<file path="src/rtl/div16_seq.sv">
// Iterative unsigned restoring divider: one quotient bit per cycle via trial
// subtraction (S + ~divisor + 1), with the carry-out acting as the not-borrow flag.
module div16_seq #(
  parameter int WIDTH = 16
) (
  input  logic             clk,
  input  logic             rst_n,
  input  logic             start,
  input  logic [WIDTH-1:0] dividend,
  input  logic [WIDTH-1:0] divisor,
  output logic             busy,
  output logic             done,
  output logic [WIDTH-1:0] quotient,
  output logic [WIDTH-1:0] remainder,
  output logic             div_err
);

  localparam int CW = $clog2(WIDTH);

  typedef enum logic [1:0] {IDLE, RUN, DONE} state_t;

  state_t          state, state_next;
  logic [CW-1:0]   count;
  logic [WIDTH-1:0] r;
  logic [WIDTH-1:0] q;
  logic [WIDTH-1:0] dvs;

  logic             accept;
  logic             last;
  logic [WIDTH:0]   s;
  logic [WIDTH+1:0] sum;
  logic             no_borrow;
  logic [WIDTH-1:0] r_step;
  logic [WIDTH-1:0] q_step;
  logic             unused_sum_msb;

  assign accept = start && (state != RUN);
  assign last   = (count == CW'(WIDTH - 1));

  // Shift-in and trial subtraction in WIDTH+1 bits; bit WIDTH+1 is the carry-out.
  assign s         = {r, q[WIDTH-1]};
  assign sum       = {1'b0, s} + {1'b0, ~{1'b0, dvs}} + (WIDTH+2)'(1);
  assign no_borrow = sum[WIDTH+1];
  // A restored remainder is always below the divisor, so bit WIDTH is zero.
  assign r_step    = no_borrow ? sum[WIDTH-1:0] : s[WIDTH-1:0];
  assign q_step    = {q[WIDTH-2:0], no_borrow};
  assign unused_sum_msb = sum[WIDTH];

  assign busy = (state == RUN);
  assign done = (state == DONE);

  always_ff @(posedge clk or negedge rst_n) begin
    if (!rst_n) state <= IDLE;
    else        state <= state_next;
  end

  always_comb begin
    state_next = state;
    unique case (state)
      IDLE: if (start) state_next = (divisor == '0) ? DONE : RUN;
      RUN:  if (last) state_next = DONE;
      DONE: begin
        if (start) state_next = (divisor == '0) ? DONE : RUN;
        else       state_next = IDLE;
      end
      default: state_next = IDLE;
    endcase
  end

  always_ff @(posedge clk or negedge rst_n) begin
    if (!rst_n) begin
      count     <= '0;
      r         <= '0;
      q         <= '0;
      dvs       <= '0;
      quotient  <= '0;
      remainder <= '0;
      div_err   <= 1'b0;
    end else if (accept && (divisor != '0)) begin
      count <= '0;
      r     <= '0;
      q     <= dividend;
      dvs   <= divisor;
    end else if (accept) begin
      quotient  <= '1;
      remainder <= dividend;
      div_err   <= 1'b1;
    end else if (state == RUN) begin
      r     <= r_step;
      q     <= q_step;
      count <= count + CW'(1);
      if (last) begin
        quotient  <= q_step;
        remainder <= r_step;
        div_err   <= 1'b0;
      end
    end
  end

endmodule

</file>
<file path="config.mk">
export PLATFORM = ihp-sg13g2
export DESIGN_NAME = div16_seq
export DESIGN_NICKNAME = d
export VERILOG_FILES = /design/src/rtl/div16_seq.sv
export SDC_FILE = /design/constraint.sdc
export NUM_CORES = 1
export LEC_CHECK = 0
export BUFFER_PORTS_ARGS = -buffer_cell sg13g2_buf_4
export CAP_MARGIN = 0
export CORE_MARGIN = 18
export CORE_UTILIZATION = 35
export DETAILED_ROUTE_END_ITERATION = 8
export HOLD_SLACK_MARGIN = 0.08
export SETUP_SLACK_MARGIN = 0.3
export SLEW_MARGIN = 30
export SYNTH_ARGS = -nofsm -noshare
export SYNTH_HDL_FRONTEND = slang
export SYNTH_SLANG_ARGS = --single-unit
</file>
<file path="constraint.sdc">
create_clock -name clk -period 1.6 [get_ports clk]
set_input_delay 0.4 -clock clk [delete_from_list [all_inputs] [get_ports clk]]
set_output_delay 0.4 -clock clk [all_outputs]
set_load 0.02 [all_outputs]
</file>
# Yosys cells after proc, flatten, opt, wreduce, memory -nomap -nowiden
# Cells that the tools add are included.
# word_totals
ff_bits	87
latch_bits	0
ramBits	0
mem_bits_ro	0
wordCells	55
mem_count	0
# classes
n_addsub	3
multipliers	0
div_mod_pow	0
n_lt_le_gt_ge	0
n_eq_ne	7
shifts	0
mux	24
bitwise	2
n_reduce_logical	11
# ops
operator	n
$mux 16	13
$add 17x17->18	1
$add 18x1->18 const B	1
$not 16->17	1
$logic_not 16->1	1
$reduce_bool 16->1	1
$mux 4	3
$mux 2	4
$ne 2x1->1 const B	3
$pmux 2 s3	1
$reduce_bool 2->1	3
$add 4x1->4 const B	1
$eq 4x4->1 const B	1
$reduce_and 2->1	2
$mux 1	3
$reduce_and 3->1	1
$eq 2x1->1 const B	1
$eq 2x2->1 const B	1
$logic_and 1x1->1	2
$logic_not 2->1	1
$ne 2x2->1 const B	1
$not 1->1	1

# Longest topological paths before layout
# Gate-level depths: netlist (run 1).
# depth
ltp_word	7
mapped_depth	13

# Least setup slack after synthesis (run 1)
# No wires, ideal clock.
# synth_timing
kind	register to register
startpoint	register dvs[1]
endpoint	register remainder[11]
setup_time_ns	0.126
t_arrival_ns	1.485
required_time_ns	1.474
path_slack_ns	-0.012
path_stages_with_launch	14
n_path_buf	3
path_cell_list	dfrbpq_1 -> buf_8 -> nor2b_1 -> a221oi_1 -> nand4_1 -> buf_4 -> a21oi_2 -> nor4_1 -> nor3_2 -> a21oi_2 -> buf_4 -> nor3_2 -> xnor2_1 -> o21ai_1
# synth_between
elab_chain_cells	7
# synth_rtl
element	line	source
start: declaration	26	logic [WIDTH-1:0] dvs;
start signal: assignment	83	dvs <= divisor;
$not 16->17	42	assign sum = {1'b0, s} + {1'b0, ~{1'b0, dvs}} + (WIDTH+2)'(1);
$add 17x17->18	42	
$add 18x1->18	42	
$mux 16	45	assign r_step = no_borrow ? sum[WIDTH-1:0] : s[WIDTH-1:0];
$mux 16	92	if (last) begin
$mux 16	88	end else if (state == RUN) begin
$mux 16	84	end else if (accept) begin
end signal: assignment	86	remainder <= dividend;
end signal: assignment	94	remainder <= r_step;
end: declaration	14	output logic [WIDTH-1:0] remainder,
# No other way between the ends. The select of a mux whose other input is x is not followed.
# A chain may end at the register's enable or synchronous reset.

# Worst setup path after layout (run 1)
# Ends and elaborated chain as after synthesis.

==> run_results.csv, run 1 <==
group,metric,value,unit
status,status,"finished, violations left",
status,violations,"max-fanout violations, negative setup slack",
finish,drive_gt1_frac,0.290,
clock_tree,cts.clk_slew.worst_paths,0.03,ns
finish,n_fill_cell,1341,
placed_design,io_buffer_count,69,
placed_design,gp_congestion,0.497,
setup_path,cp_slowest_stage_delay,0.20,ns
synthesis,synth_area_leaders,"dfrbpq_1 (51%), o21ai_1 (8.4%), nand2_1 (4.9%)",
placed_design,dp_cells,662,
sta,drv_slew,0,
synthesis,synth_top_area_frac,0.507,
sta,fin_skew,0.00383,ns
power,pwr_density_cell,1060,nW/um^2
power,vdd_drop_max,33.5,mV
min_path,hp-class,"in -> reg",
setup_path,cp.required,1.76,ns
sta,fin_crit_sh,1.10,
sta,fin_ws,-0.163,ns
synthesis,synth_comb_area_leader,"simple AND/OR/NAND/NOR gates",
sta,drv_fanout,1,
clock_tree,cts_max_path_buffers,2,
floorplan,nWellTaps,0,
setup_path,crit_family,"simple AND/OR/NAND/NOR gates",
sta,fmaxAchievable,567,MHz
detailed_routing,routed_wl,18.4,mm
clock_tree,worstSkewPairLatency,0.29,ns
setup_path,path_max_fanout,4,
power,p_total,12.2,mW
finish,layoutNonFillerInstCount,710,
finish,nNetsFinal,738,
global_routing,grt_pass1_vias,4320,
placed_design,dpl.hpwl,14.3,mm
detailed_routing,antenna_left,0,
global_routing,grt_max_degree,17,
synthesis,avgSynthCellArea,16.3,um^2
finish,multi_input_area,3940,um^2
detailed_routing,vias,4256,
sta,max-slew-margin-rel,0.877,
detailed_routing,wl_per_cell,25.9,um
setup_path,critPathSlowestCell,"dfrbpq_2",
synthesis,synth_top_area_cell,"dfrbpq_1",
finish,mostFrequentLayoutCells,"buf_1 (96), dfrbpq_1 (83), o21ai_1 (78)",
sta,period_needed,1.76,ns
synthesis,synthMuxAreaShare,0.0346,
floorplan,die_h,191,um
clock_tree,cts_tree,"done",
detailed_routing,drc,0,
synthesis,synth_xor_xnor_area_share,0.0484,
detailed_routing,viasPerCell,5.99,
global_routing,antenna_found_initial,0,
setup_path,cp.arrival,1.92,ns
synthesis,synth.distinct_cells,31,
job,maxCapViolCount,0,
clock_tree,cts_root_buf,"buf_8",
synthesis,synthCells,515,
synthesis,synthesis.nets,550,
floorplan,dieArea,36500,um^2
setup_path,end_kind,"flip-flop",
finish,final_common_cell,"buf_1",
global_routing,gr-usage-all-layers,0.0672,
global_routing,overflow,0,
finish,final-seq-area,4270,um^2
clock_tree,cts_sinks,87,
power,p_leak,831,nW
floorplan,start_util,0.360,
finish,syn_to_final_growth,36.8,%
synthesis,syn_area,8400,um^2
synthesis,seq_area_frac_synth,0.507,
finish,antenna_cells,0,
floorplan,num_io_pins,70,
floorplan,core_area,23400,um^2
floorplan,floorplan.die.width,191,um
setup_path,cp_cell_sequence,"nor2b_2, a221oi_1, nand4_1, buf_4, nand4_1, nand4_1, buf_2, a21o_1, and2_1, and2_1, nor3_2, xnor2_1, o21ai_1",
synthesis,yosys_register_bits,87,
clock_tree,numCtsBuffers,17,
detailed_routing,drt-initial-drc-count,258,
sta,rsz0062_at_grt,"yes",
clock_tree,htreeDepth,4,
global_routing,grt_pass1_wl,28.5,mm
setup_path,path_buf_inv,2,
sta,hold_ws,0.273,ns
floorplan,placementRows,40,
sta,setup_violations,31,
clock_tree,postCtsHoldBufs,0,
detailed_routing,drtPass1Iterations,4,
sta,tightest_slew,0.307,ns
setup_path,worst-setup-path-type,"reg -> reg",
sta,hold_violations,0,
synthesis,synth_compound_area_frac,0.159,
setup_path,cpMostUsedCell,"nand4_1",
setup_path,critPathLaunchType,"flip-flop",
synthesis,synth-simple-area-share,0.195,
synthesis,ys_warn_count,1,
[worst min-delay path: stages]
cell,delay (ns)
buf_4,0.06
nand2_1,0.03
o21ai_1,0.04
[stage by stage]
| step | area, um^2 | setup slack, ns | utilization | setup TNS, ns |
|---|---|---|---|---|
| floorplan | 8590 | 0.0302 | - | 0 |
| global placement | 10100 | -0.110 | 0.433 | -2.42 |
| detailed placement | 10100 | -0.174 | 0.433 | -5.16 |
| CTS | 11100 | -0.160 | 0.476 | -3.61 |
| global route | 11500 | -0.274 | 0.492 | -5.95 |
| finish | 11500 | -0.163 | 0.492 | -2.60 |
[sequential cells by signal, indices dropped and copies added (netlist names)]
signal / count
state: 2
r: 16
q: 16
remainder: 16
quotient: 16
dvs: 16
div_err: 1
count: 4
[power breakdown]
group	internal [mW]	switching [mW]
sequential	4.25	0.541
combinational	2.62	2.62
clock	1.51	0.695
[cells in the mapped netlist, drive strengths merged]
cell,count
xnor2,22
nor4,9
xor2,6
nor2,29
buf,37
and2,5
a221oi,3
o21ai,78
nor2b,25
nand3,19
nand4,11
a21oi,15
nand2b,20
a22oi,34
or2,1
dfrbpq,87
nand2,57
inv,26
nand3b,2
a21o,4
mux2,16
and4,1
nor3,8
[final timing paths]
check                           endpoint        from  slack (ns)  depth (start not counted)
min reg2reg                        q[10]       q[10]        0.30                          2
max in group asynchronous          q[15]       rst_n        0.84                          3
min                               dvs[6]  divisor[6]        0.27                          3
max reg2reg                remainder[11]      dvs[1]       -0.16                         13
min in group asynchronous          q[14]       rst_n        0.32                          1
max                        remainder[11]      dvs[1]       -0.16                         13
[layer usage]
metal | global-route usage | vias to the layer above | wire length, um
Metal3 | 0.114 | 83 | 8630
Metal4 | 0.000735 | 2 | 404
Metal5 | 0 | - | 2
Metal1 | - | 2232 | -
Metal2 | 0.158 | 1939 | 9360
[logic make-up after synthesis]
group,Yosys count
buf+inv,63
flops,87
mux,16
xor+xnor,28
simple gates,187
compound gates,134
[cell type report]
type / instances / area share
multi-input combinational: 365 / 0.343
clock inverter: 9 / 0.00426
clock buffer: 17 / 0.0652
sequential: 87 / 0.371
timing repair buffer: 206 / 0.203
inverter: 26 / 0.0128
[repair_timing]
item | 4_1_cts | 5_1_grt
endpoints found under the setup margin | 65 | 81
setup buffers | 9 | 13
resized for setup | 26 | 56
pin swaps | 26 | 27
Note: power is estimated with default switching activity, not from simulation.
==> run 2: changes to the inputs <==
GPL_TIMING_DRIVEN = 0   (was unset)
==> run_results.csv, run 2 (synthesis gave the netlist of run 1 again) <==
group,metric,value,unit
status,status,"finished, violations left",
status,violations,"max-fanout violations, negative setup slack",
setup_path,cp-startpoint,"dvs[1]",
setup_path,worst-setup-path-type,"reg -> reg",
placed_design,io_buffer_count,69,
finish,n_fill_cell,1226,
sta,fin_crit_sh,1.19,
placed_design,dpl.hpwl,15.5,mm
clock_tree,cts_max_path_buffers,2,
placed_design,gp_congestion,0.494,
job,maxCapViolCount,0,
setup_path,cp.required,1.77,ns
setup_path,path_buf_inv,12,
finish,multi_input_area,3890,um^2
setup_path,critPathSlowestCell,"dfrbpq_1",
finish,mostFrequentLayoutCells,"dfrbpq_1 (82), o21ai_1 (78), buf_4 (71)",
clock_tree,cts.clk_slew.worst_paths,0.03,ns
setup_path,cpMostUsedCell,"buf_1",
detailed_routing,wl_per_cell,29.7,um
setup_path,critPathLaunchType,"flip-flop",
sta,tightest_slew,0.295,ns
finish,syn_to_final_growth,48.3,%
floorplan,floorplan.die.width,191,um
sta,drv_slew,0,
global_routing,gr-usage-all-layers,0.0767,
clock_tree,cts_sinks,87,
floorplan,die_h,191,um
setup_path,crit_family,"buffers and inverters",
floorplan,num_io_pins,70,
finish,final-seq-area,4270,um^2
setup_path,path_max_fanout,3,
sta,fin_ws,-0.307,ns
global_routing,antenna_found_initial,0,
global_routing,overflow,0,
sta,fin_skew,0.0127,ns
floorplan,placementRows,40,
clock_tree,cts_root_buf,"buf_8",
setup_path,regToRegStartpoint,"dvs[1]",
floorplan,nWellTaps,0,
sta,rsz0062_at_grt,"yes",
clock_tree,numCtsBuffers,17,
global_routing,grt_pass1_wl,31.4,mm
power,p_leak,813,nW
detailed_routing,viasPerCell,6.25,
detailed_routing,drc,0,
sta,max-slew-margin-rel,0.882,
sta,fmaxAchievable,524,MHz
finish,drive_gt1_frac,0.312,
global_routing,grt_max_degree,17,
clock_tree,postCtsHoldBufs,0,
floorplan,start_util,0.360,
finish,antenna_cells,0,
sta,hold_violations,0,
detailed_routing,vias,4466,
floorplan,core_area,23400,um^2
setup_path,cp_slowest_stage_delay,0.18,ns
sta,drv_fanout,1,
power,vdd_drop_max,21.2,mV
setup_path,cp_cell_sequence,"buf_8, nor2b_2, a221oi_1, buf_1, buf_1, buf_1, buf_1, buf_1, buf_1, buf_1, buf_1, buf_1, buf_1, buf_1, nand3_1, xnor2_1, nor2_1, xnor2_1, o21ai_1",
power,pwr_density_cell,1090,nW/um^2
min_path,min_from,"divisor[6]",
clock_tree,worstSkewPairLatency,0.30,ns
detailed_routing,drt-initial-drc-count,235,
placed_design,dp_slack,-0.650,ns
clock_tree,htreeDepth,4,
sta,period_needed,1.91,ns
finish,final_common_cell,"dfrbpq_1",
floorplan,dieArea,36500,um^2
global_routing,grt_pass1_vias,4469,
clock_tree,cts_tree,"done",
min_path,hp-class,"in -> reg",
detailed_routing,antenna_left,0,
setup_path,end_kind,"flip-flop",
detailed_routing,drtPass1Iterations,4,
sta,setup_violations,34,
power,p_total,13.5,mW
finish,nNetsFinal,742,
detailed_routing,routed_wl,21.2,mm
setup_path,cp.arrival,2.08,ns
run 2: cell count changes in the layout (fill, tap and decap cells not counted), sizes merged:
cell,before,now
buf,223,227
run 2: per-layer routing:
metal	GRT usage	wire, um
Metal2	0.192	10800
Metal3	0.121	9440
Metal4	0.00147	897
Metal5	0	20
run 2: final timing paths:
path	endpoint	slack, ns	cells after the start
max in group asynchronous	dvs[1]	0.57	4
max	remainder[3]	-0.31	19
min	dvs[6]	0.28	3
min in group asynchronous	r[8]	0.48	2
max reg2reg	remainder[3]	-0.31	19
min reg2reg	q[7]	0.31	2
run 2: stage by stage:
stage,instances,TNS [ns],cell area (um^2),util,hold slack [ns]
final,714,-8.09,12500,0.533,0.278
after global routing,714,-12.77,12500,0.533,0.261
after CTS,695,-6.07,11700,0.499,0.262
after detailed placement,622,-27.68,9870,0.422,0.299
after global placement,584,-12.61,9600,0.411,0.290
after floorplan,515,0,8590,-,0.277
run 2: area by class of cell:
class,instances,share of cell area
plain buffers,37,0.0540
inverters,26,0.0124
repair buffers,173,0.215
flip-flops and latches,87,0.343
clock buffers,17,0.0601
multi-input cells,365,0.312
clock inverters,9,0.00393
run 2: worst reg2reg max path: stages, from the launching register on:
cell      delay (ns)
dfrbpq_1        0.18
buf_8           0.07
nor2b_2         0.08
a221oi_1        0.17
buf_1           0.12
buf_1           0.07
buf_1           0.06
buf_1           0.06
buf_1           0.06
buf_1           0.06
buf_1           0.06
buf_1           0.06
buf_1           0.06
buf_1           0.06
buf_1           0.06
nand3_1         0.10
xnor2_1         0.11
nor2_1          0.08
xnor2_1         0.16
o21ai_1         0.10
run 2: report_power, final:
group / switching, mW / internal [mW]
Clock: 0.727 / 1.51
Combinational: 3.02 / 3.51
Sequential: 0.508 / 4.25
Total: 4.25 / 9.27
run 2: timing repair:
action                     in CTS  in global routing
gates resized for setup        90                 70
setup endpoints to repair      87                 76
pin swaps                      29                 34
hold endpoints to repair        0                  0
setup buffers                  47                 19
==> run 3: changes to the inputs <==
BUFFER_PORTS_ARGS = -buffer_cell sg13g2_buf_2   (was -buffer_cell sg13g2_buf_4)
==> run_results.csv, run 3 (synthesis gave the netlist of run 1 again) <==
group,metric,value,unit
status,status,"finished, violations left",
status,violations,"max-fanout violations, negative setup slack",
clock_tree,numCtsBuffers,17,
setup_path,rr_worst_depth,20,
detailed_routing,wl_metal2,10.8,mm
placed_design,io_buffer_count,69,
setup_path,crit_family,"buffers and inverters",
power,p_comb_frac,0.477,
setup_path,cp.arrival,2.12,ns
placed_design,dp_slack,-0.705,ns
setup_path,critPathSlowestCell,"dfrbpq_1",
finish,drive_gt1_frac,0.321,
detailed_routing,routed_wl,21.8,mm
finish,layoutNonFillerInstCount,723,
global_routing,gr-usage-all-layers,0.0759,
placed_design,dp_cells,623,
detailed_routing,drc,0,
clock_tree,cts_root_buf,"buf_8",
global_routing,grt_pass1_vias,4380,
sta,max-slew-margin-rel,0.859,
power,vdd_drop_max,23.8,mV
setup_path,end_kind,"flip-flop",
sta,setup_tns,-7.85,ns
detailed_routing,antenna_left,0,
clock_tree,cts_max_path_buffers,2,
global_routing,antenna_found_initial,0,
finish,fin_util,0.529,
sta,period_needed,1.95,ns
finish,nNetsFinal,751,
power,pwr_density_cell,1080,nW/um^2
detailed_routing,wl_per_cell,30.1,um
sta,fin_crit_sh,1.22,
setup_path,regToRegStartpoint,"dvs[1]",
detailed_routing,drt-initial-drc-count,348,
detailed_routing,drtPass1Iterations,5,
sta,fin_ws,-0.350,ns
power,p_leak,814,nW
placed_design,placed_area,9500,um^2
sta,fmaxAchievable,513,MHz
setup_path,cp.required,1.77,ns
setup_path,path_buf_inv,13,
detailed_routing,dr_wl_metal4,1.42,mm
power,sw_frac_of_total,0.317,
setup_path,cpMostUsedCell,"buf_1",
floorplan,num_io_pins,70,
power,clockPowerShare,0.168,
sta,drv_slew,0,
sta,rsz0062_at_grt,"yes",
setup_path,cp_slowest_stage_delay,0.18,ns
clock_tree,worstSkewPairLatency,0.30,ns
job,maxCapViolCount,0,
global_routing,overflow,0,
finish,syn_to_final_growth,47.2,%
finish,n_fill_cell,1248,
finish,antenna_cells,0,
sta,tightest_slew,0.353,ns
floorplan,floorplan.die.width,191,um
setup_path,path_max_fanout,4,
finish,final_common_cell,"buf_2",
finish,mostFrequentLayoutCells,"buf_2 (87), dfrbpq_1 (83), o21ai_1 (78)",
sta,drv_fanout,1,
global_routing,grt_pass1_wl,31.0,mm
detailed_routing,routed-wl-metal3,9.56,mm
floorplan,die_h,191,um
clock_tree,htreeDepth,4,
detailed_routing,vias,4535,
power,p_int,9.15,mW
min_path,hp-class,"in -> reg",
setup_path,timing.rr.end,"remainder[3]",
floorplan,core_area,23400,um^2
sta,fin_skew,0.0109,ns
floorplan,placementRows,40,
finish,fin_area,12400,um^2
sta,setup_violations,34,
floorplan,dieArea,36500,um^2
floorplan,start_util,0.360,
min_path,holdPathEnd,"dvs[13]",
sta,hold_violations,0,
placed_design,gp_congestion,0.494,
placed_design,dpl.hpwl,15.4,mm
detailed_routing,viasPerCell,6.27,
clock_tree,cts.clk_slew.worst_paths,0.03,ns
min_path,min_path_cells,3,
min_path,min_from,"divisor[13]",
setup_path,worst-setup-path-type,"reg -> reg",
clock_tree,cts_tree,"done",
global_routing,grt_max_degree,17,
power,switching_power,4.25,mW
clock_tree,cts_sinks,87,
setup_path,r2r_slack,-0.35,ns
floorplan,nWellTaps,0,
setup_path,cp_cell_sequence,"buf_8, nor2b_2, a221oi_1, buf_1, buf_1, buf_1, buf_1, buf_1, buf_1, buf_1, buf_1, buf_2, buf_1, buf_1, nand3_1, xnor2_1, nor2_1, xnor2_1, buf_2, o21ai_1",
power,pwr-share-seq,0.355,
setup_path,critPathLaunchType,"flip-flop",
[run 3: changes by cell type in the layout (fill, tap and decap cells not counted), sizes merged]
| cell | change |
|---|---|
| buf | +9 |
[run 3: tightest hold or removal path: stages]
cell,delay (ns)
buf_8,0.06
nand2_2,0.03
o21ai_1,0.03
[run 3: what timing repair did]
action / 4_1_cts / 5_1_grt
setup buffers: 44 / 30
endpoints found under the hold margin: 0 / 0
resized for setup: 107 / 71
pin swaps: 34 / 55
gates cloned: 0 / 0
hold buffers: 0 / 0
endpoints found under the setup margin: 86 / 81
[run 3: how the worst max path moves through the flow]
stage / from / end / slack [ns] / cells after the start
detailed placement: divisor[12] / q[15] / -0.70 / 10
global placement: divisor[12] / remainder[9] / -0.30 / 9
global route: dvs[1] / remainder[3] / -0.43 / 20
CTS: dvs[4] / remainder[12] / -0.24 / 13
finish: dvs[1] / remainder[3] / -0.35 / 20
floorplan: dvs[1] / remainder[11] / 0.03 / 13
[run 3: area by class of cell]
cell class	instances	area (um^2)	share of cell area
clock inverter	9	49.0	0.00396
multi-input combinational	365	3900	0.315
sequential	87	4270	0.345
buffer	37	673	0.0544
clock buffer	17	749	0.0606
timing repair buffer	182	2570	0.208
inverter	26	154	0.0125
[run 3: stage by stage]
step	power, mW	hold WS [ns]
after floorplan	7.78	0.277
after global placement	8.83	0.290
after detailed placement	9.09	0.294
after CTS	12.3	0.256
final	13.4	0.262
after global routing	14.0	0.248
[run 3: power by group through the flow]
stage	logic (mW)	clock network [mW]	registers [mW]
after CTS	5.35	2.25	4.74
after floorplan	3.00	0	4.78
after detailed placement	4.34	0	4.75
final	6.39	2.25	4.76
after global routing	6.86	2.34	4.85
after global placement	4.10	0	4.73
[run 3: routing by layer]
| layer | track usage | vias to the layer above | part of all wire |
|---|---|---|---|
| Metal5 | 0 | - | 0.00041 |
| Metal4 | 0.000368 | 5 | 0.065 |
| Metal3 | 0.120 | 197 | 0.44 |
| Metal2 | 0.191 | 2066 | 0.50 |
| Metal1 | - | 2267 | - |
